==> src/rtl/pc_sequencer.sv <==
`default_nettype none
// ============================================================================
// Module   : pc_sequencer
// Brief    : Multicycle fetch/branch sequencer that owns the program counter.
// Revision : 1.0 - initial release
// ============================================================================
module pc_sequencer #(
  parameter int              ADDR_W   = 32,
  parameter logic [ADDR_W-1:0] RESET_PC = 32'd1
) (
  input  logic              Clk,
  input  logic              Reset,
  output logic              Imem_Req,
  output logic [ADDR_W-1:0] Imem_Addr,
  input  logic              Imem_Ack,
  input  logic [31:0]       Imem_Data,
  output logic [31:0]       Inst,
  output logic              Inst_Valid,
  input  logic              Inst_Ready,
  input  logic              Br_Valid,
  input  logic              Br,
  input  logic              Zero,
  input  logic [15:0]       Imm,
  output logic [ADDR_W-1:0] PC,
  output logic [31:0]       Retired
);

  typedef enum logic [1:0] {
    BOOT    = 2'd0,
    FETCH   = 2'd1,
    HOLD    = 2'd2,
    RESOLVE = 2'd3
  } state_t;

  state_t            state_q, state_d;
  logic [ADDR_W-1:0] pc_q, pc_d;
  logic [31:0]       inst_q, inst_d;
  logic              inst_valid_q, inst_valid_d;
  logic              imem_req_q, imem_req_d;
  logic [31:0]       retired_q, retired_d;
  logic [ADDR_W-1:0] br_offset;

  // Offset is added only for a taken beq; otherwise the step is a plain +1.
  assign br_offset = (Br && Zero) ? {{(ADDR_W-16){Imm[15]}}, Imm} : '0;

  always_comb begin
    state_d      = state_q;
    pc_d         = pc_q;
    inst_d       = inst_q;
    inst_valid_d = inst_valid_q;
    retired_d    = retired_q;
    case (state_q)
      BOOT: state_d = FETCH;
      FETCH: begin
        if (Imem_Ack) begin
          inst_d       = Imem_Data;
          inst_valid_d = 1'b1;
          state_d      = HOLD;
        end
      end
      HOLD: begin
        if (Inst_Ready) begin
          inst_valid_d = 1'b0;
          state_d      = RESOLVE;
        end
      end
      RESOLVE: begin
        if (Br_Valid) begin
          pc_d      = pc_q + ADDR_W'(1) + br_offset;
          retired_d = retired_q + 32'd1;
          state_d   = FETCH;
        end
      end
      default: state_d = BOOT;
    endcase
    // Request is registered off the next state so it tracks FETCH exactly.
    imem_req_d = (state_d == FETCH);
  end

  always_ff @(posedge Clk) begin
    if (Reset) begin
      state_q      <= BOOT;
      pc_q         <= RESET_PC;
      inst_q       <= 32'd0;
      inst_valid_q <= 1'b0;
      imem_req_q   <= 1'b0;
      retired_q    <= 32'd0;
    end else begin
      state_q      <= state_d;
      pc_q         <= pc_d;
      inst_q       <= inst_d;
      inst_valid_q <= inst_valid_d;
      imem_req_q   <= imem_req_d;
      retired_q    <= retired_d;
    end
  end

  assign Imem_Req   = imem_req_q;
  assign Imem_Addr  = pc_q;
  assign PC         = pc_q;
  assign Inst       = inst_q;
  assign Inst_Valid = inst_valid_q;
  assign Retired    = retired_q;

endmodule
`default_nettype wire

==> config.mk <==
export PLATFORM = ihp-sg13g2
export DESIGN_NAME = pc_sequencer
export DESIGN_NICKNAME = d
export VERILOG_FILES = /design/src/rtl/pc_sequencer.sv
export SDC_FILE = /design/constraint.sdc
export NUM_CORES = 1
export LEC_CHECK = 0
export BUFFER_PORTS_ARGS = -buffer_cell sg13g2_buf_2
export CAP_MARGIN = 20
export CORE_ASPECT_RATIO = 1.75
export CORE_UTILIZATION = 59
export DETAILED_ROUTE_END_ITERATION = 10
export HOLD_SLACK_MARGIN = 0.06
export PLACE_DENSITY = 0.85
export SKIP_LAST_GASP = 1
export SLEW_MARGIN = 20
export SYNTH_ARGS = -nofsm -noshare
export SYNTH_HDL_FRONTEND = slang
export SYNTH_SLANG_ARGS = --single-unit
==> constraint.sdc <==
create_clock -name Clk -period 7.04 [get_ports Clk]
set_input_delay 2.112 -clock Clk [delete_from_list [all_inputs] [get_ports Clk]]
set_output_delay 2.112 -clock Clk [all_outputs]
set_load 0.03 [all_outputs]
[Word level (Yosys, flattened, before mapping)]
Cells that the tools add are included.
Storage, ports and cells
  bits in registers: 100
  input bits: 55
  output and inout port bits: 130
  logic and storage cells: 29
Cells by class
  reduce and logical (&&, ||, !) cells: 6
  muxes and demuxes: 8
  eq/ne operators: 6
  $add $sub $neg: 3
Operator list (number)
  $add 32x1->32 const B: 2
  $add 32x32->32: 1
  $mux 32: 1
  $pmux 2 s4: 1
  $mux 2: 3
  $eq 2x1->1 const B: 2
  $eq 2x2->1 const B: 2
  $ne 2x2->1 const B: 2
  $reduce_and 2->1: 2
  $reduce_and 3->1: 1
  $logic_not 2->1: 1
  $mux 1: 2
  $pmux 1 s2: 1
  $reduce_bool 2->1: 1
  $logic_and 1x1->1: 1

[Longest topological paths before layout]
Gate-level depths: netlist of run 1.
  word-level depth: 3
  mapped depth: 15

[Least setup slack after synthesis of run 1]
No wires, ideal clock.
  kind: input to register
  start point: in Br_Valid
  end point: reg retired_q[31], in the netlist Retired[31]
  stages: 12
  data required time: 6.918 ns
  data arrival time: 3.894 ns
  setup slack: 3.024 ns
  cells stage by stage: and3_1 buf_2 nand4_1 nor4_2 nand4_1 nor4_2 nand4_1 buf_4 nor3_2 nand4_1 nor2_2 mux2_1
Between the ends
  longest elaborated chain between the ends: 1
RTL lines
  from (decl): RTL line 20  | input logic Br_Valid,
  $reduce_and 2->1 (no source line)
  to (signal assigned): RTL line 94  | retired_q <= retired_d;
  to (decl): RTL line 40  | logic [31:0] retired_q, retired_d;
No other way between the ends.
A chain may end at the register's enable or synchronous reset.

[Worst setup path after layout of run 1]
Ends and elaborated chain as after synthesis.

==> results of run 1 <==
[per-layer routing]
layer | wire [um] | GRT usage, % | vias up
Metal3 | 9660 | 14.4 | 257
Metal5 | 0 | 0 | -
Metal2 | 15200 | 34.9 | 2832
Metal4 | 2020 | 0.898 | 0
Metal1 | - | - | 3155
[path summary, 6_finish.rpt]
kind / start / endpoint / depth (start not counted)
worst max-delay path: Br_Valid / Retired[31]$_SDFFE_PP0P_ / 11
worst min register to register: Inst[0]$_SDFFE_PP0P_ / Inst[0]$_SDFFE_PP0P_ / 2
worst min-delay path: Inst[0]$_SDFFE_PP0P_ / Inst[0]$_SDFFE_PP0P_ / 2
worst max register to register: state_q[0]$_SDFF_PP0_ / Retired[31]$_SDFFE_PP0P_ / 10
[report_power, final]
group | total (uW) | switching [uW] | internal, uW
clock | 522 | 176 | 345
combinational | 88.1 | 58.7 | 29.4
sequential | 788 | 5.18 | 783
total | 1400 | 240 | 1160
[cell type report]
| cell class | count | area share (%) |
|---|---|---|
| timing repair buffer | 234 | 14.2 |
| tie | 100 | 5.08 |
| multi-input combinational | 584 | 39.6 |
| clock inverter | 12 | 0.457 |
| inverter | 28 | 1.07 |
| clock buffer | 17 | 5.24 |
| sequential | 100 | 34.3 |
[cells in the final DEF (no fill, tap or decap), drive strengths merged, types with 4 or more instances in the layout]
| master | Yosys | routed |
|---|---|---|
| a21o | 7 | 7 |
| inv | 28 | 40 |
| tiehi | 1 | 100 |
| nand2b | 10 | 10 |
| nand4 | 9 | 9 |
| and3 | 14 | 14 |
| a22oi | 7 | 7 |
| o21ai | 36 | 36 |
| mux2 | 16 | 16 |
| or2 | 8 | 8 |
| and4 | 4 | 4 |
| nor2b | 10 | 10 |
| xnor2 | 46 | 46 |
| nand3 | 36 | 36 |
| and2 | 14 | 14 |
| or3 | 8 | 8 |
| nor3 | 22 | 22 |
| nand2 | 120 | 120 |
| nor4 | 9 | 9 |
| buf | 90 | 251 |
| a221oi | 10 | 10 |
| nor2 | 108 | 108 |
| dfrbpq | 100 | 100 |
| xor2 | 18 | 18 |
| a21oi | 66 | 66 |
[sequential cells by signal, indices dropped and copies added, names as in the netlist]
name / count
state_q: 2
Imem_Addr: 32
Retired: 32
Inst_Valid: 1
Inst: 32
Imem_Req: 1
[worst min-delay path: stages, from the launching register on]
cell and delay, ns:
dfrbpq_1 0.17, nand2_1 0.04, a21oi_1 0.05
[logic make-up (layout without fill, tap and decap cells)]
kind of cell | count (synthesis) | in the layout | share of synthesized area, %
AOI/OAI and AO/OA | 126 | 126 | 10.8
xor gates and xnor gates | 64 | 64 | 8.14
and+or+nand+nor | 378 | 378 | 28.1
other | 1 | 100 | 0.0636
DFF | 100 | 100 | 42.9
muxes | 16 | 16 | 2.54
buffers and inverters | 118 | 291 | 7.33
[stage by stage]
stage / util (%) / std cells / hold slack (ns) / setup slack (ns)
after global routing: 75.3 / 1075 / 0.318 / 2.45
after global placement: 71.0 / 1046 / 0.283 / 2.59
after floorplan: - / 902 / 0.314 / 3.02
after detailed placement: 71.0 / 1046 / 0.290 / 2.49
after CTS: 75.3 / 1075 / 0.299 / 2.66
final: 75.3 / 1075 / 0.300 / 2.65
[cell usage after synthesis, types with 14 or more instances]
master and instances:
inv_1 28, nor2_1 107, and3_1 14, a21oi_1 66
and2_1 14, o21ai_1 36, mux2_1 16, nor3_1 21
xor2_1 18, buf_1 84, nand2_1 120, nand3_1 36
xnor2_1 46, dfrbpq_1 100
==> impl_metrics.tcl, run 1 <==
set metrics [dict create \
    die_area_um2 30700 \
    multiInputGateArea_um2 5660 \
    arrival_ns 4.57 \
    postPlaceCellArea_um2 13500 \
    power_uw 1400 \
    yosys_warnings 1 \
    insertion_delay_ns 0.30 \
    cts_tree "built" \
    area_growth_pct 25.3 \
    synthCells 803 \
    drv_slew 0 \
    reg2reg_slack_ns 4.26 \
    dp_hpwl_um 20600 \
    slowest_stage "nand4_1" \
    initial_core_util_pct 60.1 \
    ys_types 33 \
    core_um2 19000 \
    relSlewSlack_pct 82.6 \
    skew_ns 0.00973 \
    grt_pass1_vias 5804 \
    antenna_found_initial 0 \
    area.sequential_um2 4900 \
    netlist_area_um2 11400 \
    first_pass_iters 4 \
    worst_pin_slew_ns 0.437 \
    htreeDepth 4 \
    timing.setup.tns_ns 0 \
    cp_num_buf_inv 1 \
    wirelength_um 26900 \
    crit_chain "buf_2, and3_1, nand4_1, nor4_2, nand4_1, nor4_2, nand4_1, nor3_2, nand4_1, nor2_2, mux2_1" \
    clock_sinks 100 \
    grt_first_pass_wirelength_um 40900 \
    synth_top_cell_by_area "dfrbpq_1" \
    cts.root.buffer_cell "buf_8" \
    critPathMostFrequentCell "nand4_1" \
    required_ns 7.22 \
    fin_nets 1120 \
    ys.flop_type "dfrbpq_1" \
    violations "fanout limit" \
    p_leak_uw 0.365 \
    diodes 0 \
    numCtsBuffers 17 \
    ys_seq_area_share_pct 42.9 \
    crit_type "in2reg" \
    max_freq_mhz 228 \
    min_period_ns 4.39 \
    drtIter0Drc 453 \
    synth_area_per_cell_um2 14.2 \
    fp.dieW_um 140 \
    gp_congestion 0.567 \
    cts-resized-gates 0 \
    worstPathMaxFanout 8 \
    critPathLaunchType "primary input" \
    clkTransAtPathRegs_ns 0.03 \
    drv_fanout 1 \
    p_per_area_nw_per_um2 97.8 \
    synth.top_cells.by_area "dfrbpq_1 43%, nand2_1 7.6%, nor2_1 6.8%" \
    track_usage_pct 11.9 \
    drc 0 \
    overflow 0 \
    io_buffers 184 \
    num_vias 6244 \
    drt-wirelength-per-cell_um 25.0 \
    antenna_left 0 \
    status "finished, violations left" \
    drv_cap 0 \
    drive_gt1_share_pct 19.1 \
    crit_path_max_incr_delay_ns 0.35 \
    rsz0062_at_grt "false" \
    ios 185 \
    min_period_over_period_pct 62.4 \
    grt_max_degree 17 \
    cts_setup_buffers 0 \
    hold_buffers 0 \
    finalHoldViolCount 0 \
    fp.dieH_um 219 \
    cts_buffer_depth 2 \
    cp_top_family "simple AND/OR/NAND/NOR gates" \
    yosys.area.top_type_share_pct 42.9 \
    post-route-cell-area_um2 14300 \
    vias_per_cell 5.81 \
    setup_viol 0 \
    n_fill_cell 913 \
    synth_seq_cells 100 \
    endpoint_kind "flip-flop" \
    irDropWorstVdd_mv 1.28 \
    hold_path_class "reg2reg" \
    taps 0 \
    rows 48 \
]
Power figures use the tool's default switching activity.
==> inputs of run 2 (changes only) <==
CORE_UTILIZATION = 49   (was 59)
PLACE_DENSITY = 0.75   (was 0.85)
clock period = 4 ns   (was 7.04 ns; I/O delays follow)
==> run 2 against run 1 <==
Net effect:
- the flow still finishes with violations (fanout limit)
- global-route usage is 2.5 points lower
- first-iteration DRC count is 9.3% lower
- worst setup slack worse by 1.9 ns
- sequential power is 76% higher
- core utilization is 13 points lower
- final area hardly changed
- combinational power is 73% higher
- die area is 16% higher
- register-to-register slack worse by 2.7 ns
- flip-flop and latch count stayed put
- hold slack worse by 0.0040 ns
- critical path type unchanged
- largest cell class unchanged
- largest power group unchanged
==> impl_metrics.tcl, run 2 (synthesis results as in run 1) <==
set metrics [dict create \
    drc 0 \
    die_area_um2 35600 \
    grt_max_degree 17 \
    track_usage_pct 9.44 \
    drt-wirelength-per-cell_um 23.5 \
    diodes 0 \
    violations "fanout limit" \
    slowest_stage "nand3b_1" \
    area.sequential_um2 4900 \
    drv_cap 0 \
    area_growth_pct 25.3 \
    fp.dieH_um 237 \
    taps 0 \
    num_vias 5961 \
    drv_fanout 1 \
    vias_per_cell 5.54 \
    ios 185 \
    cts_tree "built" \
    antenna_left 0 \
    wl_metal4_um 1120 \
    n_fill_cell 1291 \
    min_to "Inst[2]$_SDFFE_PP0P_" \
    wl_metal2_um 14000 \
    hold_ws_ns 0.296 \
    finalHoldViolCount 0 \
    rr_worst_depth 10 \
    timing.setup.tns_ns 0 \
    hold_path_class "reg2reg" \
    crit_path_max_incr_delay_ns 0.34 \
    critPathLaunchType "primary input" \
    fin_nets 1121 \
    fp.dieW_um 150 \
    cp_top_family "simple AND/OR/NAND/NOR gates" \
    dp_hpwl_um 20500 \
    cts_setup_buffers 0 \
    reg2reg_slack_ns 1.53 \
    clock_sinks 100 \
    wl_metal3_um 10200 \
    relSlewSlack_pct 84.6 \
    arrival_ns 3.40 \
    p_per_area_nw_per_um2 172 \
    antenna_found_initial 0 \
    dp_cells 1047 \
    min_period_ns 3.22 \
    max_freq_mhz 310 \
    drv_slew 0 \
    core_um2 23000 \
    drtIter0Drc 411 \
    cts_buffer_depth 2 \
    cp_num_buf_inv 1 \
    worstPathMaxFanout 8 \
    reg2reg_to "Retired[31]$_SDFFE_PP0P_" \
    worst_pin_slew_ns 0.386 \
    grt_pass1_vias 5643 \
    min_period_over_period_pct 80.6 \
    overflow 0 \
    first_pass_iters 5 \
    initial_core_util_pct 49.6 \
    cts-resized-gates 0 \
    r2r-start "state_q[0]$_SDFF_PP0_" \
    hp-start "Inst[2]$_SDFFE_PP0P_" \
    critPathMostFrequentCell "a221oi_1" \
    grt_first_pass_wirelength_um 38400 \
    crit_type "in2reg" \
    final_cells 1076 \
    skew_ns 0.0216 \
    status "finished, violations left" \
    irDropWorstVdd_mv 2.99 \
    setup_viol 0 \
    multiInputGateArea_um2 5660 \
    cts.root.buffer_cell "buf_8" \
    final_cell_mix "184 x buf_2, 120 x nand2_1, 107 x nor2_1" \
    hold_buffers 0 \
    numCtsBuffers 17 \
    rows 53 \
    insertion_delay_ns 0.31 \
    wirelength_um 25300 \
    clkTransAtPathRegs_ns 0.03 \
    hold_depth 2 \
    rsz0062_at_grt "false" \
    drive_gt1_share_pct 19.1 \
    io_buffers 184 \
    required_ns 4.17 \
    p_leak_uw 0.604 \
    crit_chain "buf_2, nand2_1, a221oi_1, a221oi_1, or2_1, a221oi_1, and3_1, nand3b_1, or4_1, and3_1, nor3_1" \
    endpoint_kind "flip-flop" \
    gp_congestion 0.551 \
    htreeDepth 4 \
    final_common_cell "buf_2" \
]
-- run 2: changes by cell type in the layout (fill, tap and decap cells not counted), sizes merged --
cell / before / now
buf: 251 / 252
-- run 2: how the worst max path moves through the flow --
| stage | from | endpoint | slack [ns] | depth (start not counted) |
|---|---|---|---|---|
| floorplan | Br_Valid | Retired[31]$_SDFFE_PP0P_ | 0.90 | 12 |
| global placement | Br | Imem_Addr[27]$_SDFFE_PP0P_ | 0.56 | 11 |
| detailed placement | Br | Imem_Addr[27]$_SDFFE_PP0P_ | 0.48 | 11 |
| CTS | Br | Imem_Addr[27]$_SDFFE_PP0P_ | 0.79 | 11 |
| global route | Br_Valid | Retired[31]$_SDFFE_PP0P_ | 0.66 | 11 |
| finish | Br | Imem_Addr[27]$_SDFFE_PP0P_ | 0.78 | 11 |
-- run 2: worst register-to-register path: cells and delay by family (launching register included) --
kind	cells	stage delay (ns)
and+or+nand+nor	9	1.99
muxes	1	0.16
DFF	1	0.23
-- run 2: per-stage QoR --
step	power (uW)	instance area [um^2]	setup slack, ns	util (%)
6_report	2460	14300	0.775	62.2
5_1_grt	2530	14300	0.663	62.2
4_1_cts	2470	14300	0.793	62.2
3_5_place_dp	1550	13500	0.480	58.7
3_3_place_gp	1550	13500	0.556	58.7
2_1_floorplan	1490	12100	0.896	-
-- run 2: final cells by class --
| type | instances | share of cell area, % |
|---|---|---|
| multi-input combinational | 584 | 39.6 |
| inverter | 28 | 1.07 |
| timing repair buffer | 235 | 14.3 |
| clock inverter | 12 | 0.457 |
| tie | 100 | 5.08 |
| sequential | 100 | 34.3 |
| clock buffer | 17 | 5.24 |
-- run 2: where the power goes --
group	internal, uW	total [uW]	switching (uW)
Clock	608	920	311
Sequential	1380	1390	8.74
Combinational	51.6	152	100
Total	2040	2460	421
-- run 2: routing by layer --
metal,vias to the layer above,part of all wire (%),GRT usage [%]
Metal1,3147,-,-
Metal5,-,0.087,0
Metal2,2643,55,26.2
Metal4,2,4.4,0
Metal3,169,40,12.9
==> inputs of run 3 (changes only) <==
CORE_UTILIZATION = 55   (was 49)
PLACE_DENSITY = 0.8   (was 0.75)
clock period = 3 ns   (was 4 ns; I/O delays follow)
==> run 3 against run 2 <==
Net effect:
- the run still ends with fanout limit unresolved
- clock power increased by 33%
- clock skew down 0.0068 ns
- register-to-register slack lost 0.81 ns
- total power rose by 33%
- final cell count grew 1.0%
- hold slack worse by 0.0018 ns
- sequential share of layout area fell by 0.20 points
- core utilization grew 7.9 points
- final area rose by 0.58%
- highest routed layer unchanged
==> impl_metrics.tcl, run 3 (synthesis results as in run 1) <==
set metrics [dict create \
    status "finished, violations left" \
    violations "fanout limit" \
    drv_cap 0 \
    gp_congestion 0.553 \
    htreeDepth 4 \
    first_pass_iters 5 \
    io_buffers 184 \
    fin_nets 1132 \
    grt_pass1_vias 5751 \
    critPathLaunchType "primary input" \
    cts_tree "built" \
    rsz0062_at_grt "false" \
    hp-start "Inst[25]$_SDFFE_PP0P_" \
    startpoint "Br_Valid" \
    crit_type "in2reg" \
    clkTransAtPathRegs_ns 0.03 \
    taps 0 \
    hold_path_class "reg2reg" \
    drv_slew 0 \
    area_growth_pct 26.1 \
    hold_ws_ns 0.294 \
    vias_per_cell 5.67 \
    reg2reg_slack_ns 0.72 \
    num_vias 6161 \
    diodes 0 \
    arrival_ns 2.86 \
    final_cell_mix "186 x buf_2, 120 x nand2_1, 107 x nor2_1" \
    initial_core_util_pct 55.6 \
    hold_depth 2 \
    core_um2 20500 \
    track_usage_pct 10.6 \
    relSlewSlack_pct 89.5 \
    worst_pin_slew_ns 0.264 \
    irDropWorstVdd_mv 5.88 \
    grt_max_degree 17 \
    r2r-start "state_q[0]$_SDFF_PP0_" \
    power_uw 3270 \
    cts.root.buffer_cell "buf_8" \
    ios 185 \
    min_period_ns 2.68 \
    cts_setup_buffers 0 \
    fp.dieH_um 226 \
    skew_ns 0.0147 \
    finalHoldViolCount 0 \
    rr_worst_depth 10 \
    cts-resized-gates 0 \
    cts_buffer_depth 2 \
    fp.dieW_um 144 \
    dp_hpwl_um 20900 \
    drtIter0Drc 452 \
    clock_sinks 100 \
    drive_gt1_share_pct 19.0 \
    p_leak_uw 0.451 \
    worstPathMaxFanout 4 \
    insertion_delay_ns 0.30 \
    final_common_cell "buf_2" \
    min_period_over_period_pct 89.2 \
    grt_first_pass_wirelength_um 39100 \
    setup_viol 0 \
    p_per_area_nw_per_um2 227 \
    antenna_left 0 \
    die_area_um2 32400 \
    overflow 0 \
    wirelength_um 25800 \
    hold_buffers 0 \
    drt-wirelength-per-cell_um 23.8 \
    max_freq_mhz 374 \
    rows 50 \
    drv_fanout 1 \
    timing.setup.tns_ns 0 \
    required_ns 3.18 \
    drc 0 \
    numCtsBuffers 17 \
    antenna_found_initial 0 \
    endpoint_kind "flip-flop" \
]
-- run 3: cell count changes in the layout (fill, tap and decap cells not counted) --
cell   delta
buf_1     +9
buf_2     +2
-- run 3: per-layer routing --
layer	global-route usage [%]	vias up	wire length, um
Metal5	0	-	11
Metal2	30.0	2708	14400
Metal4	0.396	4	1700
Metal1	-	3179	-
Metal3	13.4	270	9720
-- run 3: final timing paths --
kind                                            endpoint
worst max-delay path            Retired[31]$_SDFFE_PP0P_
worst min-delay path               Inst[25]$_SDFFE_PP0P_
worst max register to register  Retired[31]$_SDFFE_PP0P_
worst min register to register     Inst[25]$_SDFFE_PP0P_
-- run 3: through the flow --
| stage | cells | worst slack (ns) | util, % | instance area (um^2) |
|---|---|---|---|---|
| final | 1087 | 0.323 | 70.1 | 14400 |
| after global routing | 1087 | 0.210 | 70.1 | 14400 |
| after CTS | 1087 | 0.318 | 70.1 | 14400 |
| after detailed placement | 1058 | 0.0236 | 66.2 | 13600 |
| after global placement | 1058 | 0.130 | 66.2 | 13600 |
| after floorplan | 902 | 0.196 | - | 12100 |
-- run 3: layout make-up --
class | count | area, um^2
clock buffer | 17 | 749
timing repair buffer | 246 | 2120
inverter | 28 | 152
fill | 1049 | 6120
multi-input combinational | 584 | 5660
sequential | 100 | 4900
tie | 100 | 726
clock inverter | 12 | 65.3
-- run 3: report_power, final --
part	internal, uW	switching (uW)
Combinational	69.6	135
Sequential	1840	11.7
Clock	810	407
-- run 3: critical path, stage by stage --
cell and delay [ns]:
buf_2 0.06, and3_1 0.15, nand4_1 0.18, nor4_2 0.18
nand4_1 0.26, nor4_2 0.28, nand4_1 0.21, nor3_2 0.16
nand4_1 0.23, nor2_2 0.09, mux2_1 0.16
